<file path="src/rtl/uart_rx_core.sv">
`default_nettype none
// ============================================================================
//  Module      : uart_rx_core
//  Description : 8N1-style UART receiver, 16x oversampled, one-cycle strobes.
//  Revision    : 1.0 - initial release
// ============================================================================
module uart_rx_core #(
   parameter int unsigned NO_OF_DATABITS = 8,
   parameter int unsigned NO_OF_STOPBITS = 1,
   parameter logic [31:0] BAUDRATE       = 32'd9600,
   parameter logic [31:0] FREQUENCY      = 32'd100000000
) (
   input  logic                      clk,
   input  logic                      reset,
   input  logic                      rx,
   output logic [NO_OF_DATABITS-1:0] data_out,
   output logic                      data_valid,
   output logic                      framing_error,
   output logic                      busy
);

   localparam logic [31:0]        c_DIV       = FREQUENCY / (BAUDRATE * 32'd16);
   localparam int                 c_DIV_W     = (c_DIV > 32'd1) ? $clog2(c_DIV) : 1;
   localparam logic [c_DIV_W-1:0] c_DIV_LAST  = c_DIV_W'(c_DIV - 32'd1);
   localparam int                 c_BCW       = (NO_OF_DATABITS > 1) ? $clog2(NO_OF_DATABITS + 1) : 1;
   localparam logic [c_BCW-1:0]   c_LAST_DATA = c_BCW'(NO_OF_DATABITS - 1);
   localparam logic [c_BCW-1:0]   c_LAST_STOP = c_BCW'(NO_OF_STOPBITS - 1);
   localparam logic [c_BCW-1:0]   c_BIT_ONE   = c_BCW'(1);

   typedef enum logic [1:0] {
      S_IDLE  = 2'd0,
      S_START = 2'd1,
      S_DATA  = 2'd2,
      S_STOP  = 2'd3
   } state_t;

   state_t                    r_state;
   logic                      r_rx_meta;
   logic                      r_rx_sync;
   logic                      r_rx_prev;
   logic [c_DIV_W-1:0]        r_div;
   logic [3:0]                r_tick_cnt;
   logic [c_BCW-1:0]          r_bit_cnt;
   logic [NO_OF_DATABITS-1:0] r_shreg;
   logic                      r_stop_err;
   logic [NO_OF_DATABITS-1:0] r_data_out;
   logic                      r_data_valid;
   logic                      r_framing_error;
   logic                      r_busy;

   logic                      w_fall;
   logic                      w_tick;
   logic [NO_OF_DATABITS-1:0] w_shreg_next;

   // rx is asynchronous to clk; all three stages idle high like the line
   always_ff @(posedge clk) begin
      if (reset) begin
         r_rx_meta <= 1'b1;
         r_rx_sync <= 1'b1;
         r_rx_prev <= 1'b1;
      end else begin
         r_rx_meta <= rx;
         r_rx_sync <= r_rx_meta;
         r_rx_prev <= r_rx_sync;
      end
   end

   assign w_fall = r_rx_prev & ~r_rx_sync;

   always_ff @(posedge clk) begin
      if (reset || r_state == S_IDLE || w_tick) begin
         r_div <= '0;
      end else begin
         r_div <= r_div + c_DIV_W'(1);
      end
   end

   assign w_tick = (r_div == c_DIV_LAST);

   generate
      if (NO_OF_DATABITS > 1) begin : g_shift_wide
         assign w_shreg_next = {r_rx_sync, r_shreg[NO_OF_DATABITS-1:1]};
      end else begin : g_shift_single
         assign w_shreg_next = r_rx_sync;
      end
   endgenerate

   always_ff @(posedge clk) begin
      if (reset) begin
         r_state         <= S_IDLE;
         r_tick_cnt      <= '0;
         r_bit_cnt       <= '0;
         r_shreg         <= '0;
         r_stop_err      <= 1'b0;
         r_data_out      <= '0;
         r_data_valid    <= 1'b0;
         r_framing_error <= 1'b0;
         r_busy          <= 1'b0;
      end else begin
         r_data_valid    <= 1'b0;
         r_framing_error <= 1'b0;
         case (r_state)
            S_IDLE: begin
               if (w_fall) begin
                  r_state    <= S_START;
                  r_tick_cnt <= '0;
                  r_busy     <= 1'b1;
               end
            end
            S_START: begin
               if (w_tick) begin
                  if (r_tick_cnt == 4'd7) begin
                     r_tick_cnt <= '0;
                     if (!r_rx_sync) begin
                        r_state   <= S_DATA;
                        r_bit_cnt <= '0;
                     end else begin
                        r_state <= S_IDLE;
                        r_busy  <= 1'b0;
                     end
                  end else begin
                     r_tick_cnt <= r_tick_cnt + 4'd1;
                  end
               end
            end
            S_DATA: begin
               if (w_tick) begin
                  r_tick_cnt <= r_tick_cnt + 4'd1;
                  if (r_tick_cnt == 4'd15) begin
                     r_shreg <= w_shreg_next;
                     if (r_bit_cnt == c_LAST_DATA) begin
                        r_state    <= S_STOP;
                        r_bit_cnt  <= '0;
                        r_stop_err <= 1'b0;
                     end else begin
                        r_bit_cnt <= r_bit_cnt + c_BIT_ONE;
                     end
                  end
               end
            end
            S_STOP: begin
               if (w_tick) begin
                  r_tick_cnt <= r_tick_cnt + 4'd1;
                  if (r_tick_cnt == 4'd15) begin
                     // Leaving at mid stop bit leaves half a bit to catch a zero-gap start edge
                     if (r_bit_cnt == c_LAST_STOP) begin
                        if (r_stop_err || !r_rx_sync) begin
                           r_framing_error <= 1'b1;
                        end else begin
                           r_data_out   <= r_shreg;
                           r_data_valid <= 1'b1;
                        end
                        r_state <= S_IDLE;
                        r_busy  <= 1'b0;
                     end else begin
                        r_stop_err <= r_stop_err | ~r_rx_sync;
                        r_bit_cnt  <= r_bit_cnt + c_BIT_ONE;
                     end
                  end
               end
            end
            default: begin
               r_state <= S_IDLE;
               r_busy  <= 1'b0;
            end
         endcase
      end
   end

   assign data_out      = r_data_out;
   assign data_valid    = r_data_valid;
   assign framing_error = r_framing_error;
   assign busy          = r_busy;

endmodule
`default_nettype wire

</file>
<file path="config.mk">
export PLATFORM = ihp-sg13g2
export DESIGN_NAME = uart_rx_core
export DESIGN_NICKNAME = d
export VERILOG_FILES = /design/src/rtl/uart_rx_core.sv
export SDC_FILE = /design/constraint.sdc
export NUM_CORES = 1
export LEC_CHECK = 0
export ABC_CLOCK_PERIOD_IN_PS = 1200
export BUFFER_PORTS_ARGS = -buffer_cell sg13g2_buf_2
export CORE_MARGIN = 20
export CORE_UTILIZATION = 54
export DETAILED_ROUTE_END_ITERATION = 12
export GPL_TIMING_DRIVEN = 0
export PLACE_DENSITY = 0.89
export SLEW_MARGIN = 20
export SYNTH_ARGS = -nofsm -noshare
export SYNTH_HDL_FRONTEND = slang
export SYNTH_SLANG_ARGS = --single-unit
</file>
<file path="constraint.sdc">
create_clock -name clk -period 1.2 [get_ports clk]
set_input_delay 0.18 -clock clk [delete_from_list [all_inputs] [get_ports clk]]
set_output_delay 0.18 -clock clk [all_outputs]
set_load 0.005 [all_outputs]
</file>
# ---- Word level (Yosys, flattened, before mapping)
# Cells that the tools add are included.
dict set report totals {
  ff_bits 43
  inputBits 3
  output_inout_bits 11
  elab_cells 105
}
dict set report classes {
  addsub 3
  n_eq_ne 20
  n_mux 43
  bitwise 8
  n_reduce_logical 18
}
# cell count
set op_table {}
lappend op_table {{two-way mux 4 bit} 13}
lappend op_table {{!= test 2 bit, second input constant} 12}
lappend op_table {{one-hot mux 4 bit (3 select lines)} 2}
lappend op_table {{two-way mux 2 bit} 10}
lappend op_table {{AND reduction 9 bit} 2}
lappend op_table {{two-way mux 1 bit} 15}
lappend op_table {{adder 10 x 1 -> 10 bit, second input constant} 1}
lappend op_table {{equality test 10 bit, second input constant} 1}
lappend op_table {{adder 4 x 1 -> 4 bit, second input constant} 2}
lappend op_table {{equality test 4 x 3 -> 1 bit, second input constant} 2}
lappend op_table {{one-hot mux 2 bit (4 select lines)} 1}
lappend op_table {{AND reduction 8 bit} 1}
lappend op_table {{AND reduction 7 bit} 1}
lappend op_table {{NOT 1 bit} 6}
lappend op_table {{AND reduction 3 bit} 2}
lappend op_table {{nonzero test 3 bit} 2}
lappend op_table {{AND reduction 5 bit} 1}
lappend op_table {{OR reduction 5 bit} 1}
lappend op_table {{equality test 2 bit, second input constant} 2}
lappend op_table {{equality test 4 bit, second input constant} 1}
lappend op_table {{logical NOT 4 bit} 1}
lappend op_table {{logical OR 1 bit} 3}
lappend op_table {{one-hot mux 1 bit (3 select lines)} 1}
lappend op_table {{equality test 2 x 1 -> 1 bit, second input constant} 1}
lappend op_table {{other kinds (8)} 8}

# ---- Logic depth before layout (Yosys ltp)
# Gate-level depths: netlist (run 1).
dict set report depth {
  depth_word 6
  ltp_mapped 7
  ltp_nobuf 5
}

# ---- Worst setup path before layout (run 1)
# No wires, ideal clock.
dict set report synth_timing {
  path_kind {reg-to-reg}
  start {register r_div[1]}
  end {register r_shreg[0]}
  setup_time_ps 117
  t_arrival_ps 1221
  required_time_ps 1083
  setup_slack_ps -138
  path_stages_with_launch 7
  n_path_buf 1
  period_less_slack_ps 1338
  cell_sequence {dfrbpq_1 -> inv_1 -> or4_1 -> buf_1 -> nor4_2 -> mux2_1 -> and2_1}
}
dict set report synth_via {
  elab_chain_cells 2
}
# item line_no
set synth_rtl {}
lappend synth_rtl {{start, declared} 41} ;# logic [c_DIV_W-1:0] r_div;
lappend synth_rtl {{start signal, assigned} 74} ;# r_div <= r_div + c_DIV_W'(1);
lappend synth_rtl {{equality test 10 bit} 78} ;# assign w_tick = (r_div == c_DIV_LAST);
lappend synth_rtl {{AND reduction 3 bit (no source line)} -}
lappend synth_rtl {{end signal, assigned} 130} ;# r_shreg <= w_shreg_next;
lappend synth_rtl {{end, declared} 44} ;# logic [NO_OF_DATABITS-1:0] r_shreg;
# No other way between the ends.
# A chain may end at the register's enable or synchronous reset.

# ---- Final worst setup path (run 1)
dict set report layout_timing {
  start {register r_div[8]}
  end {register r_data_out[2] (netlist: data_out[2])}
}
dict set report layout_via {
  elab_chain_cells 2
}
# item line_no
set layout_rtl {}
lappend layout_rtl {{equality test 10 bit} 78}
lappend layout_rtl {{AND reduction 5 bit (no source line)} -}
lappend layout_rtl {{end signal, assigned} 150} ;# r_data_out <= r_shreg;
lappend layout_rtl {{end, declared} 46} ;# logic [NO_OF_DATABITS-1:0] r_data_out;
# No other way between the ends.

==> results of run 1 <==
## power by group through the flow
stage | Combinational, mW | Sequential (mW) | Clock [mW]
detailed placement | 0.0569 | 1.96 | 0
global route | 0.0729 | 1.94 | 0.681
CTS | 0.0584 | 1.94 | 0.634
finish | 0.0645 | 1.94 | 0.614
global placement | 0.0514 | 1.96 | 0
floorplan | 0.0395 | 1.96 | 0
## final cells by class
type	count	area, sq um
plain buffers	8	76.20
tie cells	43	312.1
clock inverters	5	27.22
multi-input cells	180	1976
inverters	10	54.43
flip-flops and latches	43	2123
repair buffers	50	466.3
fillers	307	2019
clock buffers	9	130.6
## synthesized netlist by cell type (all sizes together)
library cell and instances:
and3 1, and2 14, nand2 23, xnor2 6, o21ai 13, a221oi 1
a21o 1, xor2 5, and4 3, buf 9, a22oi 1, nand3b 2
tiehi 1, nor2b 5, dfrbpq 43, nor4 9, nor2 18, a21oi 15
nand2b 14, nand4 6, nand3 13, inv 10, or4 6, or2 4
or3 2, mux2 8, nor3 10
## sequential cells by signal, summed over array words and instances, names as in the netlist, 2 cells and up
| name | flops |
|---|---|
| data_out | 8 |
| r_bit_cnt | 4 |
| r_div | 10 |
| r_shreg | 8 |
| r_state | 2 |
| r_tick_cnt | 4 |
## kinds of logic after synthesis
| kind of cell | share of synthesized area |
|---|---|
| mux | 0.03565 |
| compound gates | 0.07174 |
| other cells | 0.001783 |
| buf+inv | 0.03164 |
| flops | 0.5174 |
| xor+xnor | 0.03922 |
| simple gates | 0.3026 |
## worst paths after layout
path	start	to	cells past startpoint
max	r_div[8]	data_out[2]	8
min	rx	r_rx_meta	2
min reg2reg	r_rx_meta	r_rx_sync	1
max reg2reg	r_div[8]	data_out[2]	8
## what timing repair did
item,in CTS,in global routing
gates resized for setup,27,18
pin swaps,15,17
setup buffers,17,12
endpoints found under the setup margin,35,36
## metal layers
metal	vias to the layer above	global-route usage	routed length (microns)
Metal1	1038	-	-
Metal2	925	0.1762	4426
Metal4	2	0.001187	460
Metal5	-	0	34
Metal3	87	0.09441	2974
==> results_dict.tcl, run 1 <==
set metrics [dict create \
    crit_type "reg -> reg" \
    path_max_fanout 8 \
    fmaxAchievable_ghz 0.7947 \
    netlist_top_cells_area "dfrbpq_1 (52%), nand2_1 (4.1%), mux2_1 (3.6%)" \
    cts_buffer_depth 2 \
    finalHoldViolCount 0 \
    synth_area_per_cell_sq_um 16.76 \
    syn_inst 243 \
    tap_cells 0 \
    path_cells "nand2b_2 -> or4_1 -> buf_8 -> nor4_2 -> buf_2 -> buf_8 -> nand2_2 -> a21oi_2" \
    maxCapViolations 0 \
    slew_viol_final 0 \
    pwr-share-clk 0.235 \
    grt_pass1_vias 1996 \
    seq_area_frac_synth 0.5174 \
    cp_num_buf_inv 3 \
    die_y_microns 126.8 \
    hold_slack_ns 0.1214 \
    num_rows 22 \
    end_kind "flop" \
    avgRoutedWirePerCell_microns 22.69 \
    place_inst 306 \
    status "finished, violations left" \
    tightestPinTransition_ns 0.2904 \
    routed_wl_mm 7.895 \
    start_kind "flop" \
    cp_slowest_stage_delay_ns 0.21 \
    clock_sinks 43 \
    cp_top_family "simple AND/OR/NAND/NOR gates" \
    r2r_setup_slack_ns -0.06 \
    cts_root_buf "buf_4" \
    synthesis.area_sq_um 4072 \
    overflow 0 \
    drtPass1Iterations 6 \
    utilization 0.7189 \
    drcViolationCount 0 \
    tns_ns -0.6214 \
    p_int_mw 2.238 \
    p_sw_frac 0.1447 \
    power_mw 2.617 \
    start_util 0.5667 \
    synth_top_area_frac 0.5174 \
    drt-initial-drc-count 198 \
    hold_buffers 0 \
    fin_skew_ns 0.006583 \
    grt_pass1_wl_mm 11.86 \
    clkTransAtPathRegs_ns 0.05 \
    die-width_microns 126.8 \
    period_share 1.049 \
    fin_area_sq_um 5166 \
    num_vias 2052 \
    grt_max_degree 9 \
    design.die.area_sq_um 16090 \
    ir_worst_vdd_uv 6407 \
    arrival_ns 1.35 \
    dp_hpwl_mm 5.156 \
    post-route-min-period_ns 1.258 \
    setup_viol 21 \
    layout.cells.non_filler 348 \
    n_antenna_cell 0 \
    clock_latency_ns 0.22 \
    p_leak_nw 157.5 \
    nNetsFinal 348 \
    antenna_found_initial 0 \
    gp_congestion 0.4691 \
    port_buffers 13 \
    ys_ff_latch 43 \
    drv_fanout 0 \
    layout_commonest_cell "tiehi" \
    place_area_sq_um 4574 \
    core_sq_um 7185 \
    layout-drive-gt1-share 0.2213 \
    rsz0062_at_grt "true" \
    setup_ws_ns -0.05840 \
    yosys_warnings 1 \
    cts_buffers 9 \
    syn2layout_area_growth_pct 26.87 \
    place_ws_ns -0.4891 \
    power_density_nw_per_um2 506.6 \
    cp.required_ns 1.29 \
    switchingPower_mw 0.3787 \
    worst_hold_path_type "in -> reg" \
    drtAntennaViolNets 0 \
    slowest_stage "or4_1" \
    power_frac_seq 0.741 \
    path_common_cell "buf_8" \
    final_cell_mix "tiehi (43), dfrbpq_1 (34), buf_1 (27), buf_2 (24)" \
    cts.htree.levels 3 \
    comb_power_share 0.025 \
    yosys.area.top_type "dfrbpq_1" \
    cts_tree "done" \
    violations "negative setup slack" \
    netlist-cell-type-count 30 \
    vias_per_cell 5.897 \
    track_usage 0.06529 \
    maxSlewHeadroom 0.8842 \
    ioPinCount 14 \
]
No activity file was read; power rests on OpenSTA's default activity.
==> run 2, diff against run 1 <==
- BUFFER_PORTS_ARGS: -buffer_cell sg13g2_buf_2 -> not set
- CORE_UTILIZATION: 54 -> 55
- DONT_BUFFER_PORTS: not set -> 1
- PLACE_DENSITY: 0.89 -> 0.88
- REMOVE_ABC_BUFFERS: not set -> 1
==> run 2 against run 1 <==
Clock power is essentially flat; final cell count shrank 3.4%; the flow finishes with violations (negative hold slack, negative setup slack); sequential share of layout area is essentially flat.
==> results_dict.tcl, run 2 (synthesis results as in run 1) <==
set metrics [dict create \
    status "finished, violations left" \
    violations "negative hold slack, negative setup slack" \
    path_cells "buf_8 -> and2_1 -> nand3_1 -> nor4_2 -> buf_2 -> buf_8 -> nand2b_1 -> a21oi_2" \
    rsz0062_at_grt "true" \
    slowest_stage "dfrbpq_2" \
    setup_viol 24 \
    cts_buffer_depth 2 \
    vias_per_cell 6.381 \
    clock_sinks 43 \
    die-width_microns 126.0 \
    final_cell_mix "tiehi (43), dfrbpq_1 (26), buf_1 (24)" \
    dp_hpwl_mm 4.558 \
    cts_tree "done" \
    drt-initial-drc-count 166 \
    p_leak_nw 158.2 \
    gp_congestion 0.4685 \
    num_rows 22 \
    port_buffers 0 \
    end_kind "flop" \
    ir_worst_vdd_uv 5416 \
    arrival_ns 1.41 \
    drv_fanout 0 \
    cts_buffers 9 \
    cts_root_buf "buf_4" \
    r2r-start "r_state[1]" \
    die_y_microns 126.0 \
    n_antenna_cell 0 \
    nFillCells 273 \
    rr_endpoint "data_out[5]" \
    cp_num_buf_inv 3 \
    grt_pass1_wl_mm 11.74 \
    ioPinCount 14 \
    track_usage 0.06589 \
    setup_ws_ns -0.09316 \
    start_kind "flop" \
    design.die.area_sq_um 15890 \
    regMostFlops "r_div" \
    hold_buffers 1 \
    grt_max_degree 21 \
    crit_type "reg -> reg" \
    cp.required_ns 1.31 \
    cp_top_family "simple AND/OR/NAND/NOR gates" \
    clock_latency_ns 0.23 \
    place_area_sq_um 4375 \
    tightestPinTransition_ns 0.2470 \
    syn2layout_area_growth_pct 27.63 \
    hold_slack_ns -0.003423 \
    fin_area_sq_um 5196 \
    power_mw 2.611 \
    maxSlewHeadroom 0.9015 \
    clkTransAtPathRegs_ns 0.05 \
    utilization 0.7314 \
    path_max_fanout 8 \
    r2r_setup_slack_ns -0.09 \
    routed_wl_mm 8.501 \
    drtPass1Iterations 5 \
    power_density_nw_per_um2 502.4 \
    tap_cells 0 \
    grt_pass1_vias 1933 \
    worst_hold_path_type "in -> reg" \
    holdPathEnd "data_out[7]" \
    period_share 1.078 \
    cp_slowest_stage_delay_ns 0.25 \
    avgRoutedWirePerCell_microns 25.30 \
    core_sq_um 7105 \
    fmaxAchievable_ghz 0.7733 \
    layout-drive-gt1-share 0.2143 \
    post-route-min-period_ns 1.293 \
    rr_worst_depth 8 \
    overflow 0 \
    layout_commonest_cell "tiehi" \
    cts.htree.levels 3 \
    tns_ns -1.446 \
    maxCapViolations 0 \
    path_common_cell "buf_8" \
    nNetsFinal 336 \
    hold_depth 1 \
    drtAntennaViolNets 0 \
    num_vias 2144 \
    ff_latch_area_sq_um 2137 \
    multiInputGateArea_sq_um 1969 \
    fin_skew_ns 0.007785 \
    antenna_found_initial 0 \
    start_util 0.5730 \
    finalHoldViolCount 2 \
    largest_register_ffs 10 \
    worstHoldStart "reset" \
    drcViolationCount 0 \
    path_depth 8 \
    slew_viol_final 0 \
]
-- run 2: power by group --
| group | switching [mW] | internal [mW] | total (mW) |
|---|---|---|---|
| Combinational | 0.0432 | 0.0156 | 0.0588 |
| Clock | 0.325 | 0.288 | 0.613 |
| Sequential | 0.00398 | 1.93 | 1.94 |
-- run 2: area by class of cell --
cell class              instances  area share
tie cells                      43     0.06006
clock inverters                 5    0.005237
multi-input cells             180      0.3788
inverters                      10     0.01152
clock buffers                   9     0.02514
repair buffers                 46      0.1079
flip-flops and latches         43      0.4113
-- run 2: metal layers --
| metal | part of all wire | track usage | up-vias | wire length, microns |
|---|---|---|---|---|
| Metal3 | 0.37 | 0.09667 | 187 | 3110 |
| Metal4 | 0.13 | 0.003593 | 0 | 1099 |
| Metal1 | - | - | 1022 | - |
| Metal5 | 0 | 0 | - | 0 |
| Metal2 | 0.50 | 0.1737 | 935 | 4290 |
-- run 2: worst max path at each step --
stage                             from          end  slack [ns]
after global routing          r_div[8]   r_shreg[4]       -0.15
after global placement    r_bit_cnt[2]  data_out[6]       -0.41
after floorplan               r_div[8]   r_shreg[0]       -0.15
final                       r_state[1]  data_out[5]       -0.09
after detailed placement  r_bit_cnt[2]  data_out[1]       -0.52
after CTS                     r_div[3]   r_shreg[6]       -0.03
-- run 2: metrics by stage --
stage / setup slack [ns] / hold WS [ns] / std cells
floorplan: -0.1505 / 0.2327 / 276
global placement: -0.4129 / 0.2411 / 276
detailed placement: -0.5195 / 0.2431 / 286
CTS: -0.02745 / 0.0008626 / 325
global route: -0.1482 / -0.02111 / 336
finish: -0.09316 / -0.003423 / 336
-- run 2: worst register-to-register path, stage delays in order (launching register included) --
cell,delay (ns)
dfrbpq_2,0.25
buf_8,0.11
and2_1,0.11
nand3_1,0.11
nor4_2,0.16
buf_2,0.17
buf_8,0.10
nand2b_1,0.09
a21oi_2,0.06
-- run 2: what timing repair did --
| action | 4_1_cts | 5_1_grt |
|---|---|---|
| setup buffers | 27 | 12 |
| pin swaps | 12 | 28 |
| endpoints found under the setup margin | 38 | 34 |
| gates resized for setup | 36 | 30 |
| endpoints found under the hold margin | 3 | 8 |
==> run 3, diff against run 2 <==
- PLACE_DENSITY: 0.88 -> 0.76
==> run 3 against run 2 <==
The run ends with negative setup slack unresolved; clock skew is 0.00066 ns lower; first-iteration DRC count is 60% lower; non-clock buffer count is 4 lower; combinational power is 15% lower; sequential power hardly changed; final cell count is 1.2% lower; via count is 10% lower; critical path depth stayed put; global-route usage is 0.58 points lower; maximum frequency hardly changed; count of clock-buffer cells in the layout stayed put; die area stayed put; highest routed layer unchanged.
==> results_dict.tcl, run 3 (synthesis results as in run 1) <==
set metrics [dict create \
    status "finished, violations left" \
    violations "negative setup slack" \
    rr_worst_depth 8 \
    slowest_stage "or4_1" \
    maxCapViolations 0 \
    grt_use_metal4 0.002395 \
    grt_max_degree 23 \
    path_max_fanout 7 \
    drv_fanout 0 \
    p_sw_frac 0.1402 \
    comb_power_share 0.019 \
    cts.htree.levels 3 \
    fmaxAchievable_ghz 0.7737 \
    rsz0062_at_grt "true" \
    drtPass1Iterations 4 \
    tightestPinTransition_ns 0.2222 \
    tap_cells 0 \
    drt-initial-drc-count 67 \
    fin_skew_ns 0.007121 \
    hold_slack_ns 0.002012 \
    layout_commonest_cell "tiehi" \
    track_usage 0.06008 \
    period_share 1.077 \
    ir_worst_vdd_uv 8311 \
    setup_ws_ns -0.09249 \
    hold_depth 1 \
    holdPathEnd "r_bit_cnt[0]" \
    dp_hpwl_mm 4.426 \
    maxSlewHeadroom 0.9114 \
    worst_hold_path_type "in -> reg" \
    crit_start "r_div[8]" \
    r2r_setup_slack_ns -0.09 \
    port_buffers 0 \
    finalHoldViolCount 0 \
    grt_pass1_wl_mm 10.79 \
    drcViolationCount 0 \
    arrival_ns 1.40 \
    post-route-min-period_ns 1.292 \
    power_frac_seq 0.746 \
    p_int_mw 2.234 \
    drtAntennaViolNets 0 \
    num_vias 1923 \
    ioPinCount 14 \
    hold_buffers 0 \
    die-width_microns 126.0 \
    end_kind "flop" \
    rr_endpoint "data_out[7]" \
    design.die.area_sq_um 15890 \
    largest_register_ffs 10 \
    utilization 0.7074 \
    cts_root_buf "buf_4" \
    grt_pass1_vias 1855 \
    layout-drive-gt1-share 0.1807 \
    worstHoldStart "reset" \
    nNetsFinal 332 \
    cts_buffer_depth 2 \
    crit_type "reg -> reg" \
    r2r-start "r_div[8]" \
    p_leak_nw 152.0 \
    clkTransAtPathRegs_ns 0.05 \
    cp_slowest_stage_delay_ns 0.25 \
    tns_ns -1.041 \
    start_kind "flop" \
    clock_sinks 43 \
    core_sq_um 7105 \
    regMostFlops "r_div" \
    power_density_nw_per_um2 517.0 \
    antenna_found_initial 0 \
    n_antenna_cell 0 \
    metal2_usage 0.1554 \
    cts_buffers 9 \
    pwr-share-clk 0.235 \
    overflow 0 \
    cts_tree "done" \
    vias_per_cell 5.792 \
    routed_wl_mm 7.013 \
    avgRoutedWirePerCell_microns 21.12 \
    gp_congestion 0.4739 \
    clock_latency_ns 0.23 \
    start_util 0.5730 \
    nFillCells 337 \
    slew_viol_final 0 \
    top_usage_layer "Metal2" \
    syn2layout_area_growth_pct 23.44 \
    num_rows 22 \
    grt_use_metal3 0.09103 \
    path_cells "nand2b_1 -> or4_1 -> buf_2 -> nor4_2 -> buf_2 -> buf_8 -> nand2b_1 -> a21oi_2" \
    final_cell_mix "tiehi (43), dfrbpq_1 (31), buf_1 (21), nand2_1 (18), nor2_1 (18)" \
    switchingPower_mw 0.3642 \
    setup_viol 20 \
    cp.required_ns 1.31 \
    die_y_microns 126.0 \
]
[run 3: worst max path at each step]
stage / endpoint / slack [ns]
after floorplan: r_shreg[0] / -0.15
after global placement: data_out[4] / -0.46
after detailed placement: data_out[5] / -0.50
after CTS: r_shreg[5] / -0.05
after global routing: data_out[5] / -0.15
final: data_out[7] / -0.09
[run 3: power groups by stage]
stage / combinational (mW) / clock [mW] / sequential, mW
floorplan: 0.0323 / 0 / 1.96
global placement: 0.0382 / 0 / 1.96
detailed placement: 0.0446 / 0 / 1.96
CTS: 0.0460 / 0.624 / 1.94
global route: 0.0566 / 0.687 / 1.94
finish: 0.0502 / 0.610 / 1.94
[run 3: cell type report]
| class | instances | area (sq um) | area share |
|---|---|---|---|
| clock inverter | 5 | 27.22 | 0.005415 |
| sequential | 43 | 2128 | 0.4235 |
| inverter | 10 | 54.43 | 0.01083 |
| clock buffer | 9 | 130.6 | 0.02599 |
| tie | 43 | 312.1 | 0.06209 |
| multi-input combinational | 180 | 1927 | 0.3834 |
| timing repair buffer | 42 | 446.3 | 0.08881 |
[run 3: routing by layer]
layer | vias up | routed length [microns]
Metal5 | - | 0
Metal4 | 0 | 376
Metal3 | 70 | 2841
Metal2 | 841 | 3795
Metal1 | 1012 | -
[run 3: through the flow]
step | setup WS [ns] | cells | power [mW] | area [sq um]
after global placement | -0.4591 | 276 | 2.003 | 4302
after detailed placement | -0.5017 | 286 | 2.006 | 4375
after global routing | -0.1484 | 332 | 2.679 | 5026
final | -0.09249 | 332 | 2.599 | 5026
after floorplan | -0.1505 | 276 | 1.994 | 4302
after CTS | -0.05397 | 322 | 2.607 | 4834
[run 3: critical path: cells and delay by family, from the launching register on]
kind / cells / cell delay, ns
and+or+nand+nor: 4 / 0.59
DFF: 1 / 0.19
buffers and inverters: 3 / 0.34
AOI/OAI and AO/OA: 1 / 0.05
[run 3: timing repair]
action,CTS,global route
gates resized for setup,23,28
pin swaps,11,26
hold endpoints to repair,0,11
setup endpoints to repair,38,35
setup buffers,24,12
